## src/rtl/io_pkg.sv

```systemverilog
// Shared types and address-decode helpers for the CPU-side I/O channel controller.
package io_pkg;

  localparam int DISK_LOC_W = 15;

  typedef enum logic [2:0] {
    S_IDLE,
    S_OUT_WAIT,
    S_OUT_DONE,
    S_IN_WAIT,
    S_IN_DONE,
    S_ACK,
    S_ERR
  } io_state_e;

  function automatic int disk_idx(input int num_dev);
    return num_dev;
  endfunction

  // A request targets a channel only when the bit offset lands on a word boundary.
  function automatic logic addr_valid(input int adr, input int data_w, input int num_dev);
    return ((adr % data_w) == 0) && ((adr / data_w) <= num_dev);
  endfunction

endpackage

```

## src/rtl/io_timeout_counter.sv

```systemverilog
// Per-phase handshake watchdog: counts while enabled, restarts on clr, flags when the budget is used up.
module io_timeout_counter #(
  parameter int TO_W    = 16,
  parameter int TIMEOUT = 1000
) (
  input  logic clk,
  input  logic rst_n,
  input  logic clr,
  input  logic en,
  output logic expired
);

  logic [TO_W-1:0] cnt;

  always_ff @(posedge clk or negedge rst_n) begin
    if (!rst_n)
      cnt <= '0;
    else if (clr)
      cnt <= '0;
    else if (en && !expired)
      cnt <= cnt + 1'b1;
  end

  generate
    if (TIMEOUT == 0) begin : g_no_timeout
      assign expired = 1'b0;
    end else begin : g_timeout
      // cnt holds the number of cycles already spent, so the last allowed cycle is TIMEOUT-1.
      assign expired = en && (cnt >= TO_W'(TIMEOUT - 1));
    end
  endgenerate

endmodule

```

## src/rtl/io_channel_ctrl.sv

```systemverilog
// Serialises CPU input/output requests onto NUM_DEV handshaked peripherals plus one disk channel,
// with per-phase timeout, error reporting and a latched disk location.
module io_channel_ctrl
  import io_pkg::*;
#(
  parameter int NUM_DEV = 4,
  parameter int DATA_W  = 32,
  parameter int ADDR_W  = 10,
  parameter int TO_W    = 16,
  parameter int TIMEOUT = 1000
) (
  input  logic                      clk,
  input  logic                      rst_n,
  input  logic [ADDR_W-1:0]         adress,
  input  logic [DATA_W-1:0]         p_data,
  input  logic [31:0]               drs,
  input  logic                      new_out,
  input  logic                      in_req,
  output logic                      out_ready,
  output logic                      in_ready,
  output logic                      io_error,
  output logic [DATA_W-1:0]         e_data,
  input  logic [NUM_DEV*DATA_W-1:0] dev_in,
  output logic [NUM_DEV*DATA_W-1:0] dev_out,
  input  logic [NUM_DEV-1:0]        enter_in,
  output logic [NUM_DEV-1:0]        enter_out,
  input  logic [NUM_DEV-1:0]        done_out,
  output logic                      disk_read,
  output logic                      disk_write,
  input  logic [DATA_W-1:0]         disk_rdata,
  input  logic                      disk_read_done,
  input  logic                      disk_write_done,
  output logic [2:0]                track,
  output logic [4:0]                sector,
  output logic [6:0]                address_in_sector
);

  localparam int IDX_W = $clog2(NUM_DEV + 1);
  localparam int DISK  = disk_idx(NUM_DEV);

  io_state_e          state, next;
  logic [IDX_W-1:0]   idx_q, idx_d, req_idx;
  logic               out_dir_q, dir_d, err_q, err_d, disk_d;
  logic               req_ok, done_sel, in_sel, expired, busy;
  logic [DATA_W-1:0]  in_word;
  logic [NUM_DEV-1:0] enter_out_d;
  logic               disk_write_d, disk_read_d, out_ready_d, in_ready_d, io_error_d;
  logic               unused_drs;

  assign unused_drs = ^drs[31:DISK_LOC_W];
  assign req_ok     = addr_valid(int'(adress), DATA_W, NUM_DEV);
  assign req_idx    = IDX_W'(int'(adress) / DATA_W);

  // Channel and direction are frozen when the request is accepted; later address changes are ignored.
  assign idx_d  = (state == S_IDLE) ? req_idx : idx_q;
  assign dir_d  = (state == S_IDLE) ? new_out : out_dir_q;
  assign disk_d = (idx_d == IDX_W'(DISK));
  assign err_d  = (next == S_ERR) ? 1'b1 : ((state == S_IDLE) ? 1'b0 : err_q);
  assign busy   = (state == S_OUT_WAIT) || (state == S_OUT_DONE) ||
                  (state == S_IN_WAIT)  || (state == S_IN_DONE);

  always_comb begin
    done_sel = 1'b0;
    in_sel   = 1'b0;
    in_word  = disk_rdata;
    if (idx_q == IDX_W'(DISK)) begin
      done_sel = disk_write_done;
      in_sel   = disk_read_done;
    end else begin
      for (int i = 0; i < NUM_DEV; i++) begin
        if (idx_q == IDX_W'(i)) begin
          done_sel = done_out[i];
          in_sel   = enter_in[i];
          in_word  = dev_in[i*DATA_W +: DATA_W];
        end
      end
    end
  end

  io_timeout_counter #(
    .TO_W    (TO_W),
    .TIMEOUT (TIMEOUT)
  ) u_timeout (
    .clk     (clk),
    .rst_n   (rst_n),
    .clr     (next != state),
    .en      (busy),
    .expired (expired)
  );

  always_ff @(posedge clk or negedge rst_n) begin
    if (!rst_n)
      state <= S_IDLE;
    else
      state <= next;
  end

  always_comb begin
    next = state;
    case (state)
      S_IDLE: begin
        if (new_out || in_req) begin
          if (!req_ok)      next = S_ERR;
          else if (new_out) next = S_OUT_WAIT;
          else              next = S_IN_WAIT;
        end
      end
      S_OUT_WAIT: if (expired) next = S_ERR; else if (done_sel)  next = S_OUT_DONE;
      S_OUT_DONE: if (expired) next = S_ERR; else if (!done_sel) next = S_ACK;
      S_IN_WAIT:  if (expired) next = S_ERR; else if (in_sel)    next = S_IN_DONE;
      S_IN_DONE:  if (expired) next = S_ERR; else if (!in_sel)   next = S_ACK;
      S_ERR:      next = S_ACK;
      S_ACK:      next = S_IDLE;
      default:    next = S_IDLE;
    endcase
  end

  // Outputs are decoded from the upcoming state and registered, so strobes never glitch.
  always_comb begin
    enter_out_d  = '0;
    disk_write_d = 1'b0;
    disk_read_d  = 1'b0;
    out_ready_d  = 1'b0;
    in_ready_d   = 1'b0;
    io_error_d   = 1'b0;
    case (next)
      S_OUT_WAIT: begin
        if (disk_d)
          disk_write_d = 1'b1;
        else
          for (int i = 0; i < NUM_DEV; i++) enter_out_d[i] = (idx_d == IDX_W'(i));
      end
      S_IN_WAIT: disk_read_d = disk_d;
      S_ACK: begin
        out_ready_d = dir_d && !err_d;
        in_ready_d  = !dir_d && !err_d;
      end
      S_ERR: begin
        io_error_d  = 1'b1;
        out_ready_d = dir_d;
        in_ready_d  = !dir_d;
      end
      default: ;
    endcase
  end

  always_ff @(posedge clk or negedge rst_n) begin
    if (!rst_n) begin
      enter_out  <= '0;
      disk_write <= 1'b0;
      disk_read  <= 1'b0;
      out_ready  <= 1'b0;
      in_ready   <= 1'b0;
      io_error   <= 1'b0;
      idx_q      <= '0;
      out_dir_q  <= 1'b0;
      err_q      <= 1'b0;
    end else begin
      enter_out  <= enter_out_d;
      disk_write <= disk_write_d;
      disk_read  <= disk_read_d;
      out_ready  <= out_ready_d;
      in_ready   <= in_ready_d;
      io_error   <= io_error_d;
      idx_q      <= idx_d;
      out_dir_q  <= dir_d;
      err_q      <= err_d;
    end
  end

  always_ff @(posedge clk or negedge rst_n) begin
    if (!rst_n) begin
      dev_out                             <= '0;
      e_data                              <= '0;
      {track, sector, address_in_sector}  <= '0;
    end else begin
      if ((state == S_IDLE) && (new_out || in_req) && req_ok)
        {track, sector, address_in_sector} <= drs[DISK_LOC_W-1:0];
      if ((state == S_IDLE) && (next == S_OUT_WAIT) && !disk_d)
        for (int i = 0; i < NUM_DEV; i++)
          if (idx_d == IDX_W'(i)) dev_out[i*DATA_W +: DATA_W] <= p_data;
      if ((state == S_IN_WAIT) && (next == S_IN_DONE))
        e_data <= in_word;
      // A failed input never leaves stale data visible to the CPU.
      if ((next == S_ERR) && !dir_d)
        e_data <= '0;
    end
  end

endmodule

```

## config.mk

```make
export PLATFORM = asap7
export DESIGN_NAME = io_channel_ctrl
export DESIGN_NICKNAME = d
export VERILOG_FILES = /design/src/rtl/io_pkg.sv /design/src/rtl/io_timeout_counter.sv /design/src/rtl/io_channel_ctrl.sv
export SDC_FILE = /design/constraint.sdc
export NUM_CORES = 1
export LEC_CHECK = 0
export BUFFER_PORTS_ARGS = -buffer_cell BUFx2_ASAP7_75t_R
export CORE_UTILIZATION = 35
export CORNER = TC
export CTS_CLUSTER_SIZE = 28
export DETAILED_ROUTE_END_ITERATION = 12
export GPL_TIMING_DRIVEN = 0
export PLACE_DENSITY = 0.64
export SLEW_MARGIN = 10
export SYNTH_ARGS = -nofsm -noshare
export SYNTH_HDL_FRONTEND = slang
export SYNTH_SLANG_ARGS = --single-unit
```

## constraint.sdc

```tcl
# times in ps, capacitances in fF
create_clock -name clk -period 1120 [get_ports clk]
set_input_delay 224 -clock clk [delete_from_list [all_inputs] [get_ports clk]]
set_output_delay 224 -clock clk [all_outputs]
set_load 2 [all_outputs]
```

## Word level (Yosys, flattened, before mapping)

Index checks and enable logic that the tools add are counted.

| word-level totals | value |
|---|---|
| bits in registers | 208 |
| input bits | 248 |

| operators by class | value |
|---|---|
| $lt $le $gt $ge | 2 |
| multiplexer cells | 43 |
| eq/ne operators | 19 |
| reduce and logical (&&, ||, !) cells | 29 |
| add/sub/neg operators | 1 |

Operators with widths:

| kind | number |
|---|---|
| two-way mux 32 bit | 7 |
| two-way mux 3 bit | 11 |
| zero test 32 bit | 1 |
| two-way mux 16 bit | 2 |
| equality test 3 x 2 -> 1 bit, second input constant | 7 |
| equality test 3 bit, second input constant | 7 |
| case mux 3 bit (6 select lines) | 1 |
| two-way mux 1 bit | 17 |
| adder 16 x 1 -> 16 bit, second input constant | 1 |
| greater-or-equal comparator 16 x 10 -> 1 bit, second input constant | 1 |
| equality test 3 x 1 -> 1 bit, second input constant | 4 |
| logical AND 1 bit | 11 |
| zero test 3 bit | 3 |
| two-way mux 4 bit | 2 |
| AND reduction 2 bit | 4 |
| less-or-equal comparator 5 x 3 -> 1 bit, second input constant | 1 |
| zero test 1 bit | 4 |
| logical OR 1 bit | 4 |
| case mux 1 bit (2 select lines) | 2 |
| nonzero test 2 bit | 2 |
| != test 3 bit | 1 |
| two-way mux 2 bit | 1 |

## Depth between registers and ports, before layout

Gate-level depths: netlist of the first run.

| depth | value |
|---|---|
| word-level depth | 14 |
| depth in mapped cells | 11 |
| mapped depth without buffers | 9 |

## By module

Synthesis of the first run repeated with hierarchy kept, for this count alone.

| unflattened totals | value |
|---|---|
| cells, all modules | 1236 |
| area total of the unflattened synthesis | 171.009 um^2 |

By module, submodules not included:

| module | seq. area each (um^2) | times used | cells an instance | area an instance (um^2) |
|---|---|---|---|---|
| io_channel_ctrl | 72.783 | 1 | 1150 | 158.616 |
| io_timeout_counter | 6.065 | 1 | 86 | 12.393 |

## Least setup slack after synthesis of the first run

OpenSTA, ideal clock, no wires.

| timing | value |
|---|---|
| kind | input to register |
| from | in adress[0] |
| to | reg enter_out[1] |
| arrival time | 504.4 ps |
| path slack | 593.1 ps |
| path buffers | 1 |
| library setup time | 22.5 ps |
| stages | 8 |
| data required time | 1097.5 ps |
| path through | OR4x1 > OR5x1 > AOI21x1 > OA221x2 > OA31x2 > BUFx3 > AND2x2 > AND4x1 |

| between the ends | value |
|---|---|
| word-level cells in the longest chain between the ends | 7 |

RTL lines:

| what | line | text |
|---|---|---|
| start, declared | io_channel_ctrl.sv:14 | `input logic [ADDR_W-1:0] adress,` |
| zero test 32 bit | io_pkg.sv:22 | `return ((adr % data_w) == 0) && ((adr / data_w) <= num_dev);` |
| logical AND 1 bit | io_pkg.sv:22 |  |
| two-way mux 3 bit | io_channel_ctrl.sv:103 | `if (!req_ok) next = S_ERR;` |
| two-way mux 3 bit | io_channel_ctrl.sv:102 | `if (new_out \|\| in_req) begin` |
| case mux 3 bit (6 select lines) | io_channel_ctrl.sv:100 | `case (state)` |
| equality test 3 x 1 -> 1 bit | io_channel_ctrl.sv:126 | `case (next)` |
| two-way mux 4 bit | io_channel_ctrl.sv:126 |  |
| via enter_out_d[1] | io_channel_ctrl.sv:46 | `logic [NUM_DEV-1:0] enter_out_d;` |
| end signal, assigned | io_channel_ctrl.sv:159 | `enter_out <= enter_out_d;` |
| end, declared | io_channel_ctrl.sv:26 | `output logic [NUM_DEV-1:0] enter_out,` |

The timed path passes the listed nets, and every way through them passes these cells.
A chain may end at the register's enable or synchronous reset.

## Final worst setup path of the first run

| timing | value |
|---|---|
| from | in adress[0] |
| to | reg dev_out[119] |

| between the ends | value |
|---|---|
| word-level cells in the longest chain between the ends | 9 |

RTL lines:

| what | line | text |
|---|---|---|
| zero test 32 bit | io_pkg.sv:22 |  |
| logical AND 1 bit | io_pkg.sv:22 |  |
| two-way mux 3 bit | io_channel_ctrl.sv:103 |  |
| two-way mux 3 bit | io_channel_ctrl.sv:102 |  |
| case mux 3 bit (6 select lines) | io_channel_ctrl.sv:100 |  |
| equality test 3 x 1 -> 1 bit | io_channel_ctrl.sv:179 | `if ((state == S_IDLE) && (next == S_OUT_WAIT) && !disk_d)` |
| logical AND 1 bit (2 in series) | io_channel_ctrl.sv:179 |  |
| AND reduction 2 bit (no source line) | -- |  |
| end signal, assigned by index | io_channel_ctrl.sv:181 | `if (idx_d == IDX_W'(i)) dev_out[i*DATA_W +: DATA_W] <= p_data;` |
| end, declared | io_channel_ctrl.sv:24 | `output logic [NUM_DEV*DATA_W-1:0] dev_out,` |

Every way passes these cells.

==> results.json, run 1 <==
{
  "run_status": "finished, final reports clean",
  "clock_tree.buffer_depth": 3,
  "path_max_fanout": 10,
  "total_leakage_power_nw": 165,
  "global_route_total_overflow": 0,
  "antennaDiodeCount": 0,
  "hold_path.class": "register to register",
  "yosys-top-cells-area": "DFFASRHQNx1_ASAP7_75t_R, AO21x1_ASAP7_75t_R, OA21x2_ASAP7_75t_R",
  "avgRoutedWirePerCell_um": 2.32,
  "avg_vias_per_cell": 6.74,
  "ratio_of_cells_with_drive_above_1_in_the_final_layout_pct": 46.1,
  "swShare_pct": 39.0,
  "maximum_clock_rate_ghz": 1.95,
  "synthMostInstantiatedCell": "AO21x1_ASAP7_75t_R",
  "rsz0062_at_grt": "no",
  "via_count": 13500,
  "die_area_sq_um": 554,
  "dieHeight_um": 23.5,
  "initial_drt_pass_iterations": 4,
  "coreArea_sq_um": 458,
  "dp_hpwl_um": 3760,
  "finalWirelength_um": 4660,
  "clkPwrFrac_pct": 13.3,
  "critical_path.reg2reg.startpoint": "idx_q[2]",
  "ys_ff_latch": 208,
  "initial_utilization_pct": 35.4,
  "timing.reg2reg.setup_slack_ps": 664,
  "relative_max_transition_margin_pct": 31.9,
  "htree_levels": 1,
  "synthTopCellsByCount": "AO21x1_ASAP7_75t_R, DFFASRHQNx1_ASAP7_75t_R, INVx1_ASAP7_75t_R, OA21x2_ASAP7_75t_R, AND2x2_ASAP7_75t_R",
  "synthArstFlopShare_pct": 100,
  "syn_to_final_growth_pct": 30.3,
  "wl_m4_um": 653,
  "timing.critical_path.from_type": "input pin",
  "max-vdd-ir-drop_mv": 2.92,
  "r2r.worst_path.cells": 9,
  "power.switching_uw": 455,
  "synth_flop_cell": "DFFASRHQNx1_ASAP7_75t_R",
  "finClkSkew_ps": 6.91,
  "clock_tree.root_cell": "BUFx8_ASAP7_75t_R",
  "clkTransAtPathRegs_ps": 16,
  "synth_warnings": 1,
  "m3WireLength_um": 2190,
  "synth_instances": 1209,
  "setup_viol_count_final": 0,
  "fin_nets": 2095,
  "yosysUniqueCellTypes": 31,
  "floorplan.io_pins": 432,
  "detail-route-antenna-nets": 0,
  "grt_pass1_vias": 12600,
  "worstHoldPathCells": 2,
  "post_cts.resized_instances": 0,
  "p_comb_share_pct": 59.3,
  "total_power_mw": 1.16,
  "hold_buffers": 0,
  "synth.largest_area_cell": "DFFASRHQNx1_ASAP7_75t_R",
  "tritoncts": "done",
  "clock_latency_ps": 80,
  "timing.critical_path.required_ps": 1178,
  "finalMaxSlewViolations": 0,
  "syn_avg_cell_area_sq_um": 0.134,
  "placement.io_buffers": 414,
  "timing_hold_violations_final": 0,
  "finalWorstPathRequiredPeriod_ps": 512,
  "worst_hold_startpoint": "err_q",
  "grt_start_max_net_pins": 90,
  "cts_made_buffers": 13,
  "r2r-end": "dev_out[98]",
  "startpoint_to_endpoint_class_of_the_critical_path": "input pin to register",
  "floorplan.rows": 79,
  "worstHoldEndpoint": "err_q",
  "grt_first_pass_wirelength_um": 7040,
  "netlist_area_sq_um": 162,
  "cellPowerDensity_mw_per_mm2": 5500,
  "grt.total_usage_pct": 9.85,
  "synthDominantCellAreaShare_pct": 48.6,
  "sequentialPowerShare_pct": 27.4,
  "cp_data_arrival_time_ps": 571,
  "fin_crit_sh_pct": 45.8,
  "max_cap_viol_count": 0,
  "totalNegativeSetupSlack_ps": 0,
  "wl_m2_um": 1580,
  "clock_sinks": 208,
  "drc": 0,
  "die_w_um": 23.5,
  "synth-seq-area-share_pct": 48.6,
  "cellInternalPower_uw": 709,
  "post-cts-setup-buffer-count": 0,
  "max_slew.worst_pin.slew_ps": 218,
  "worst_setup_path_end_kind": "register",
  "drt_iter0_markers": 240,
  "globalplace.congestion": 0.590
}
[worst max-delay path by stage]
stage	slack, ps	to	cells past startpoint	start
after floorplan	593	enter_out[1]	8	adress[0]
after global placement	508	e_data[25]	1	rst_n
after detailed placement	529	dev_out[119]	10	adress[0]
after CTS	608	dev_out[119]	10	adress[0]
after global routing	599	dev_out[42]	10	adress[0]
final	608	dev_out[119]	10	adress[0]
[power groups by stage]
stage / Clock, mW / Combinational, mW / Sequential, mW
finish: 0.154 / 0.691 / 0.319
global route: 0.163 / 0.725 / 0.322
CTS: 0.156 / 0.694 / 0.319
detailed placement: 0 / 0.692 / 0.324
global placement: 0 / 0.686 / 0.324
floorplan: 0 / 0.517 / 0.321
[metal layers]
| layer | up-vias | track usage (%) |
|---|---|---|
| M1 | 5046 | - |
| M2 | 7294 | 21.0 |
| M3 | 978 | 19.9 |
| M4 | 222 | 4.75 |
| M5 | 2 | 2.80 |
| M6 | 0 | 0 |
| M7 | - | 0 |
[metrics by stage]
| stage | hold WS, ps | area (sq um) | std cells | util (%) | setup slack (ps) |
|---|---|---|---|---|---|
| after floorplan | 66.3 | 171 | 1416 | - | 593 |
| after global placement | 67.4 | 206 | 1988 | 45.0 | 508 |
| after detailed placement | 68.3 | 207 | 1990 | 45.2 | 529 |
| after CTS | 67.7 | 212 | 2009 | 46.1 | 608 |
| after global routing | 69.9 | 212 | 2009 | 46.1 | 599 |
| final | 67.8 | 212 | 2009 | 46.1 | 608 |
[critical path, cell delays in order]
cell	delay (ps)
BUFx2_ASAP7_75t_R	15
OR4x1_ASAP7_75t_R	36
OR5x1_ASAP7_75t_R	65
OAI21x1_ASAP7_75t_R	21
NAND2x1_ASAP7_75t_R	13
NOR3x1_ASAP7_75t_R	30
AND4x1_ASAP7_75t_R	64
BUFx2_ASAP7_75t_R	47
AO21x1_ASAP7_75t_R	27
OA21x2_ASAP7_75t_R	22
[cells in the final DEF, fill, tap and decap left out, drive strengths merged]
cell type	netlist	layout
INV	202	206
AO32	1	1
OAI21	6	6
XOR2	5	5
OR3	11	11
AND5	2	2
AND2	83	83
OA31	1	1
OR4	1	1
AOI21	4	4
TIEHI	1	208
NOR3	2	2
AO21	280	280
DFFASRHQN	208	208
OR2	36	36
NAND2	12	12
AOI22	1	1
NAND3	1	1
OA221	1	1
OA21	136	136
NOR2	27	27
AND4	11	11
OR5	3	3
AND3	20	20
BUF	87	518
OA211	65	65
XNOR2	2	2
[final cells by class]
| cell class | instances | area (sq um) |
|---|---|---|
| fillers | 2436 | 247 |
| flip-flops and latches | 208 | 78.8 |
| multi-input cells | 711 | 67.8 |
| repair buffers | 416 | 31.2 |
| tie cells | 208 | 9.10 |
| inverters | 202 | 8.88 |
| plain buffers | 87 | 6.78 |
| well taps | 158 | 4.61 |
| clock buffers | 15 | 3.98 |
| clock inverters | 4 | 0.408 |
[kinds of logic after synthesis]
family                    share of synthesized area, %
AOI/OAI and AO/OA                                 29.5
and+or+nand+nor                                   11.6
buffers and inverters                             9.65
xor gates and xnor gates                         0.692
DFF                                               48.6
other                                           0.0269
[flip-flops by register name, summed over array words and instances, names as in the netlist]
register	flops
idx_q	3
address_in_sector	7
disk_write	1
state	3
io_error	1
u_timeout.cnt	16
dev_out	128
err_q	1
sector	5
enter_out	4
e_data	32
out_dir_q	1
in_ready	1
out_ready	1
track	3
disk_read	1
(Power assumes the default switching activity.)
==> run 2: changes to the inputs <==
PLACE_DENSITY = 0.66   (was 0.64)
clock period = 450 ps   (was 1120 ps; I/O delays follow)
==> run 2 against run 1 <==
- cell area is 0.79% higher
- critical path type is now register to register
- sequential power grew 150%
- clock-buffer cell count rose by 4
==> results.json, run 2 (synthesized netlist as in run 1, its figures left out) <==
{
  "run_status": "finished, final reports clean",
  "largest_register_ffs": 128,
  "finish.instance_area_sq_um": 213,
  "cts_made_buffers": 14,
  "maximum_clock_rate_ghz": 2.27,
  "die_area_sq_um": 554,
  "via_count": 13500,
  "finClkSkew_ps": 8.52,
  "floorplan.rows": 79,
  "antennaDiodeCount": 0,
  "fin_crit_sh_pct": 97.9,
  "grt_start_max_net_pins": 75,
  "timing.reg2reg.setup_slack_ps": 9,
  "avg_vias_per_cell": 6.70,
  "timing_hold_violations_final": 0,
  "startpoint_to_endpoint_class_of_the_critical_path": "register to register",
  "wl_m2_um": 1640,
  "r2r-end": "dev_out[85]",
  "hold_buffers": 0,
  "grt_pass1_vias": 12600,
  "place_ws_ps": -4.93,
  "grt_first_pass_wirelength_um": 7060,
  "r2r.worst_path.cells": 9,
  "relative_max_transition_margin_pct": 43.4,
  "critical_path.reg2reg.startpoint": "idx_q[1]",
  "largest_register": "dev_out",
  "timing.critical_path.required_ps": 509,
  "m3WireLength_um": 2200,
  "placement.io_buffers": 414,
  "cellPowerDensity_mw_per_mm2": 13900,
  "placedInstanceArea_sq_um": 207,
  "globalplace.congestion": 0.608,
  "wl_m4_um": 766,
  "finalWorstPathRequiredPeriod_ps": 441,
  "layout.cells.most_common_list": "BUFx2_ASAP7_75t_R, AO21x1_ASAP7_75t_R, DFFASRHQNx1_ASAP7_75t_R, TIEHIx1_ASAP7_75t_R, INVx1_ASAP7_75t_R",
  "coreArea_sq_um": 458,
  "detail-route-antenna-nets": 0,
  "clock_tree.buffer_depth": 3,
  "drt_iter0_markers": 241,
  "initial_utilization_pct": 35.4,
  "max_cap_viol_count": 0,
  "die_w_um": 23.5,
  "timing.final.ws_setup_ps": 9.30,
  "clock_tree.root_cell": "BUFx8_ASAP7_75t_R",
  "max-vdd-ir-drop_mv": 6.67,
  "final_common_cell": "BUFx2_ASAP7_75t_R",
  "clock_latency_ps": 82,
  "dieHeight_um": 23.5,
  "timing.critical_path.from_type": "register",
  "max_slew.worst_pin.slew_ps": 181,
  "worst_setup_path_end_kind": "register",
  "total_leakage_power_nw": 167,
  "ratio_of_cells_with_drive_above_1_in_the_final_layout_pct": 46.6,
  "avgRoutedWirePerCell_um": 2.36,
  "syn_to_final_growth_pct": 31.3,
  "drc": 0,
  "finalWirelength_um": 4750,
  "finalMaxSlewViolations": 0,
  "numPlacedInstances": 1990,
  "total_power_mw": 2.96,
  "htree_levels": 1,
  "postLayoutCoreUtil_pct": 46.5,
  "biggestRegsByFlops": "dev_out (128), e_data (32), u_timeout.cnt (16)",
  "clkTransAtPathRegs_ps": 18,
  "setup_viol_count_final": 0,
  "fin_nets": 2099,
  "layoutNonFillerInstCount": 2015,
  "tritoncts": "done",
  "grt.total_usage_pct": 9.88,
  "clock_sinks": 208,
  "dp_hpwl_um": 3800,
  "initial_drt_pass_iterations": 4,
  "path_max_fanout": 10,
  "global_route_total_overflow": 0,
  "hold_path.class": "input pin to async pin",
  "floorplan.io_pins": 432,
  "cp_data_arrival_time_ps": 499
}
[run 2: layout make-up]
type | count | area (sq um)
plain buffers | 87 | 6.85
clock buffers | 19 | 4.80
clock inverters | 3 | 0.554
fillers | 2403 | 245
inverters | 202 | 8.89
multi-input cells | 712 | 68.3
flip-flops and latches | 208 | 78.8
well taps | 158 | 4.61
tie cells | 208 | 9.10
repair buffers | 418 | 31.3
[run 2: worst max-delay path by stage]
stage | depth (start not counted) | to | start | slack, ps
after floorplan | 9 | dev_out[100] | idx_q[2] | 56
after global placement | 1 | e_data[25] | rst_n | -25
after detailed placement | 10 | dev_out[98] | adress[0] | -5
after CTS | 9 | dev_out[82] | idx_q[2] | -2
after global routing | 10 | e_data[13] | idx_q[1] | -0.5
final | 9 | dev_out[85] | idx_q[1] | 9
[run 2: critical path, cell delays in order, from the launching register on]
cell,delay (ps)
DFFASRHQNx1_ASAP7_75t_R,76
BUFx6f_ASAP7_75t_R,32
AND4x2_ASAP7_75t_R,22
OR5x1_ASAP7_75t_R,53
OA21x2_ASAP7_75t_R,29
OA221x2_ASAP7_75t_R,52
OA31x2_ASAP7_75t_R,54
NAND2x2_ASAP7_75t_R,30
BUFx3_ASAP7_75t_R,35
OA21x2_ASAP7_75t_R,27
[run 2: power breakdown]
group | internal (mW) | switching, mW | leakage [nW]
combinational | 0.849 | 0.893 | 126
sequential | 0.736 | 0.0578 | 33.1
clock | 0.226 | 0.200 | 7.82
[run 2: metal layers]
layer  global-route usage [%]  up-vias  part of all wire (%)
M1                          -     5059                     -
M2                       21.2     7223                    35
M3                       19.7     1048                    46
M4                       5.85      164                    16
M5                       1.84        0                   3.0
M6                          0        0                     0
M7                          0        -                     0
[run 2: through the flow]
stage | hold slack, ps | TNS [ps]
2_1_floorplan | 66.3 | 0
3_3_place_gp | 68.3 | -2282
3_5_place_dp | 69.5 | -49.5
4_1_cts | 11.3 | -12.1
5_1_grt | 5.64 | -0.496
6_report | 8.99 | 0
[run 2: repair_timing]
item                       CTS  global route
cloned                       0             2
setup buffers                0             1
setup endpoints to repair   12           151
resized for setup            0             8
pin swaps                    0             1
==> run 3: changes to the inputs <==
CORE_ASPECT_RATIO = 1.75   (was unset)
REMOVE_ABC_BUFFERS = 1   (was unset)
==> run 3 against run 2 <==
- global-route usage hardly changed
- die area up 0.61%
- cell area up 2.5%
- core utilization rose by 0.91 points
- sequential share of layout area is 0.90 points lower
- worst hold slack better by 2.1 ps
- first-iteration DRC count rose by 15%
- critical path type unchanged
==> results.json, run 3 (synthesized netlist as in run 1, its figures left out) <==
{
  "floorplan.rows": 105,
  "total_leakage_power_nw": 177,
  "grt_pass1_vias": 12600,
  "coreArea_sq_um": 461,
  "worst_setup_path_end_kind": "register",
  "clock_tree.buffer_depth": 3,
  "layout.cells.most_common_list": "BUFx2_ASAP7_75t_R, AO21x1_ASAP7_75t_R, DFFASRHQNx1_ASAP7_75t_R, TIEHIx1_ASAP7_75t_R, INVx1_ASAP7_75t_R",
  "global_route.usage.m4_pct": 5.21,
  "cp_slowest_cell": "DFFASRHQNx1_ASAP7_75t_R",
  "p_comb_share_pct": 61.3,
  "antennaDiodeCount": 0,
  "max_slew.worst_pin.slew_ps": 240,
  "initial_drt_pass_iterations": 4,
  "avg_vias_per_cell": 6.53,
  "biggestRegsByFlops": "dev_out (128), e_data (32), u_timeout.cnt (16)",
  "drt_iter0_markers": 277,
  "hold_buffers": 0,
  "max-vdd-ir-drop_mv": 7.60,
  "placement.io_buffers": 414,
  "dp_hpwl_um": 3520,
  "htree_levels": 1,
  "clock_sinks": 208,
  "finClkSkew_ps": 7.81,
  "grt_start_max_net_pins": 80,
  "clock_latency_ps": 80,
  "fin_crit_sh_pct": 97.7,
  "dieHeight_um": 30.5,
  "timing.critical_path.required_ps": 510,
  "finalWorstPathRequiredPeriod_ps": 440,
  "finalWirelength_um": 4770,
  "fin_nets": 2088,
  "clock_tree.root_cell": "BUFx8_ASAP7_75t_R",
  "layoutNonFillerInstCount": 2056,
  "die_area_sq_um": 557,
  "cp_data_arrival_time_ps": 499,
  "via_count": 13400,
  "relative_max_transition_margin_pct": 25.1,
  "final_common_cell": "BUFx2_ASAP7_75t_R",
  "busiest_layer": "M2",
  "hold_path.class": "input pin to async pin",
  "numPlacedInstances": 1978,
  "finalMaxSlewViolations": 0,
  "setup_viol_count_final": 0,
  "grt_first_pass_wirelength_um": 7120,
  "maximum_clock_rate_ghz": 2.27,
  "global_route_total_overflow": 0,
  "initial_utilization_pct": 35.2,
  "critPathMostFrequentCell": "BUFx6f_ASAP7_75t_R",
  "swShare_pct": 38.1,
  "rsz0062_at_grt": "no",
  "timing_hold_violations_final": 0,
  "clkPwrFrac_pct": 12.8,
  "timing.critical_path.from_type": "register",
  "avgRoutedWirePerCell_um": 2.32,
  "path_max_fanout": 13,
  "cts_made_buffers": 12,
  "postLayoutCoreUtil_pct": 47.4,
  "die_w_um": 18.3,
  "cp_cell_sequence": "BUFx6f, BUFx4f, AND4x2, OR5x1, OA21x2, OA221x2, OA31x2, BUFx12f, NAND2x2, BUFx6f, BUFx6f, OA21x2",
  "power.switching_mw": 1.17,
  "groute.layer.m2.usage_pct": 21.0,
  "clkTransAtPathRegs_ps": 19,
  "nFillCells": 2363,
  "max_cap_viol_count": 0,
  "cellInternalPower_mw": 1.90,
  "tritoncts": "done",
  "sequentialPowerShare_pct": 25.9,
  "run_status": "finished, final reports clean",
  "crit_path_max_incr_delay_ps": 61,
  "globalplace.congestion": 0.563,
  "grt.total_usage_pct": 9.90,
  "total_power_mw": 3.07,
  "drc": 0,
  "floorplan.io_pins": 432,
  "ratio_of_cells_with_drive_above_1_in_the_final_layout_pct": 46.7,
  "syn_to_final_growth_pct": 34.6,
  "largest_register_ffs": 128,
  "startpoint_to_endpoint_class_of_the_critical_path": "register to register",
  "hold_slack_ps": 11.1,
  "largest_register": "dev_out",
  "cellPowerDensity_mw_per_mm2": 14000,
  "groute.layer.m3.usage_pct": 19.9,
  "detail-route-antenna-nets": 0
}
## run 3: critical path, delay by kind of cell, from the launching register on
family	cells	cell delay, ps
AND/OR/NAND/NOR	3	91
buffers and inverters	5	120
AO/OA/AOI/OAI	4	138
flip-flops	1	61
## run 3: per-layer routing
metal  wire length [um]  up-vias
M6                    0        0
M1                    -     5040
M3                 2260     1009
M2                 1640     7235
M7                    0        -
M4                  699      148
M5                  174        0
## run 3: cell type report
type,instances,area [sq um],area share [%]
clock buffer,16,4.16,1.90
tie,208,9.10,4.16
tap,210,6.12,2.80
inverter,202,8.89,4.07
clock inverter,4,0.627,0.287
sequential,208,78.8,36.1
multi-input combinational,715,69.5,31.8
timing repair buffer,493,41.3,18.9
## run 3: final timing paths
path	slack, ps	from	endpoint	cells past startpoint
worst min-delay path	11	rst_n	address_in_sector[1]	1
worst max-delay path	10	idx_q[2]	dev_out[83]	12
worst min register to register	69	err_q	err_q	2
worst max register to register	10	idx_q[2]	dev_out[83]	12
max in group asynchronous	301	rst_n	dev_out[82]	2
min in group clk	27	drs[0]	address_in_sector[0]	2
## run 3: stage by stage
stage / worst slack (ps) / cell area [sq um] / TNS (ps)
floorplan: -275 / 165 / -41484
global placement: -467 / 201 / -76278
detailed placement: -200 / 206 / -29434
CTS: -0.335 / 215 / -0.491
global route: 0.626 / 219 / 0
finish: 10.2 / 219 / 0
## run 3: repair_timing
action	in CTS	in global routing
hold endpoints to repair	0	0
setup buffers	32	16
gates resized for setup	20	16
setup endpoints to repair	184	60
cloned	5	6
pin swaps	9	7
## run 3: power by group through the flow
stage / combinational, mW / sequential [mW] / clock [mW]
CTS: 1.77 / 0.796 / 0.399
detailed placement: 1.66 / 0.827 / 0
global route: 1.97 / 0.803 / 0.413
finish: 1.88 / 0.795 / 0.393
global placement: 1.50 / 0.822 / 0
floorplan: 1.16 / 0.816 / 0
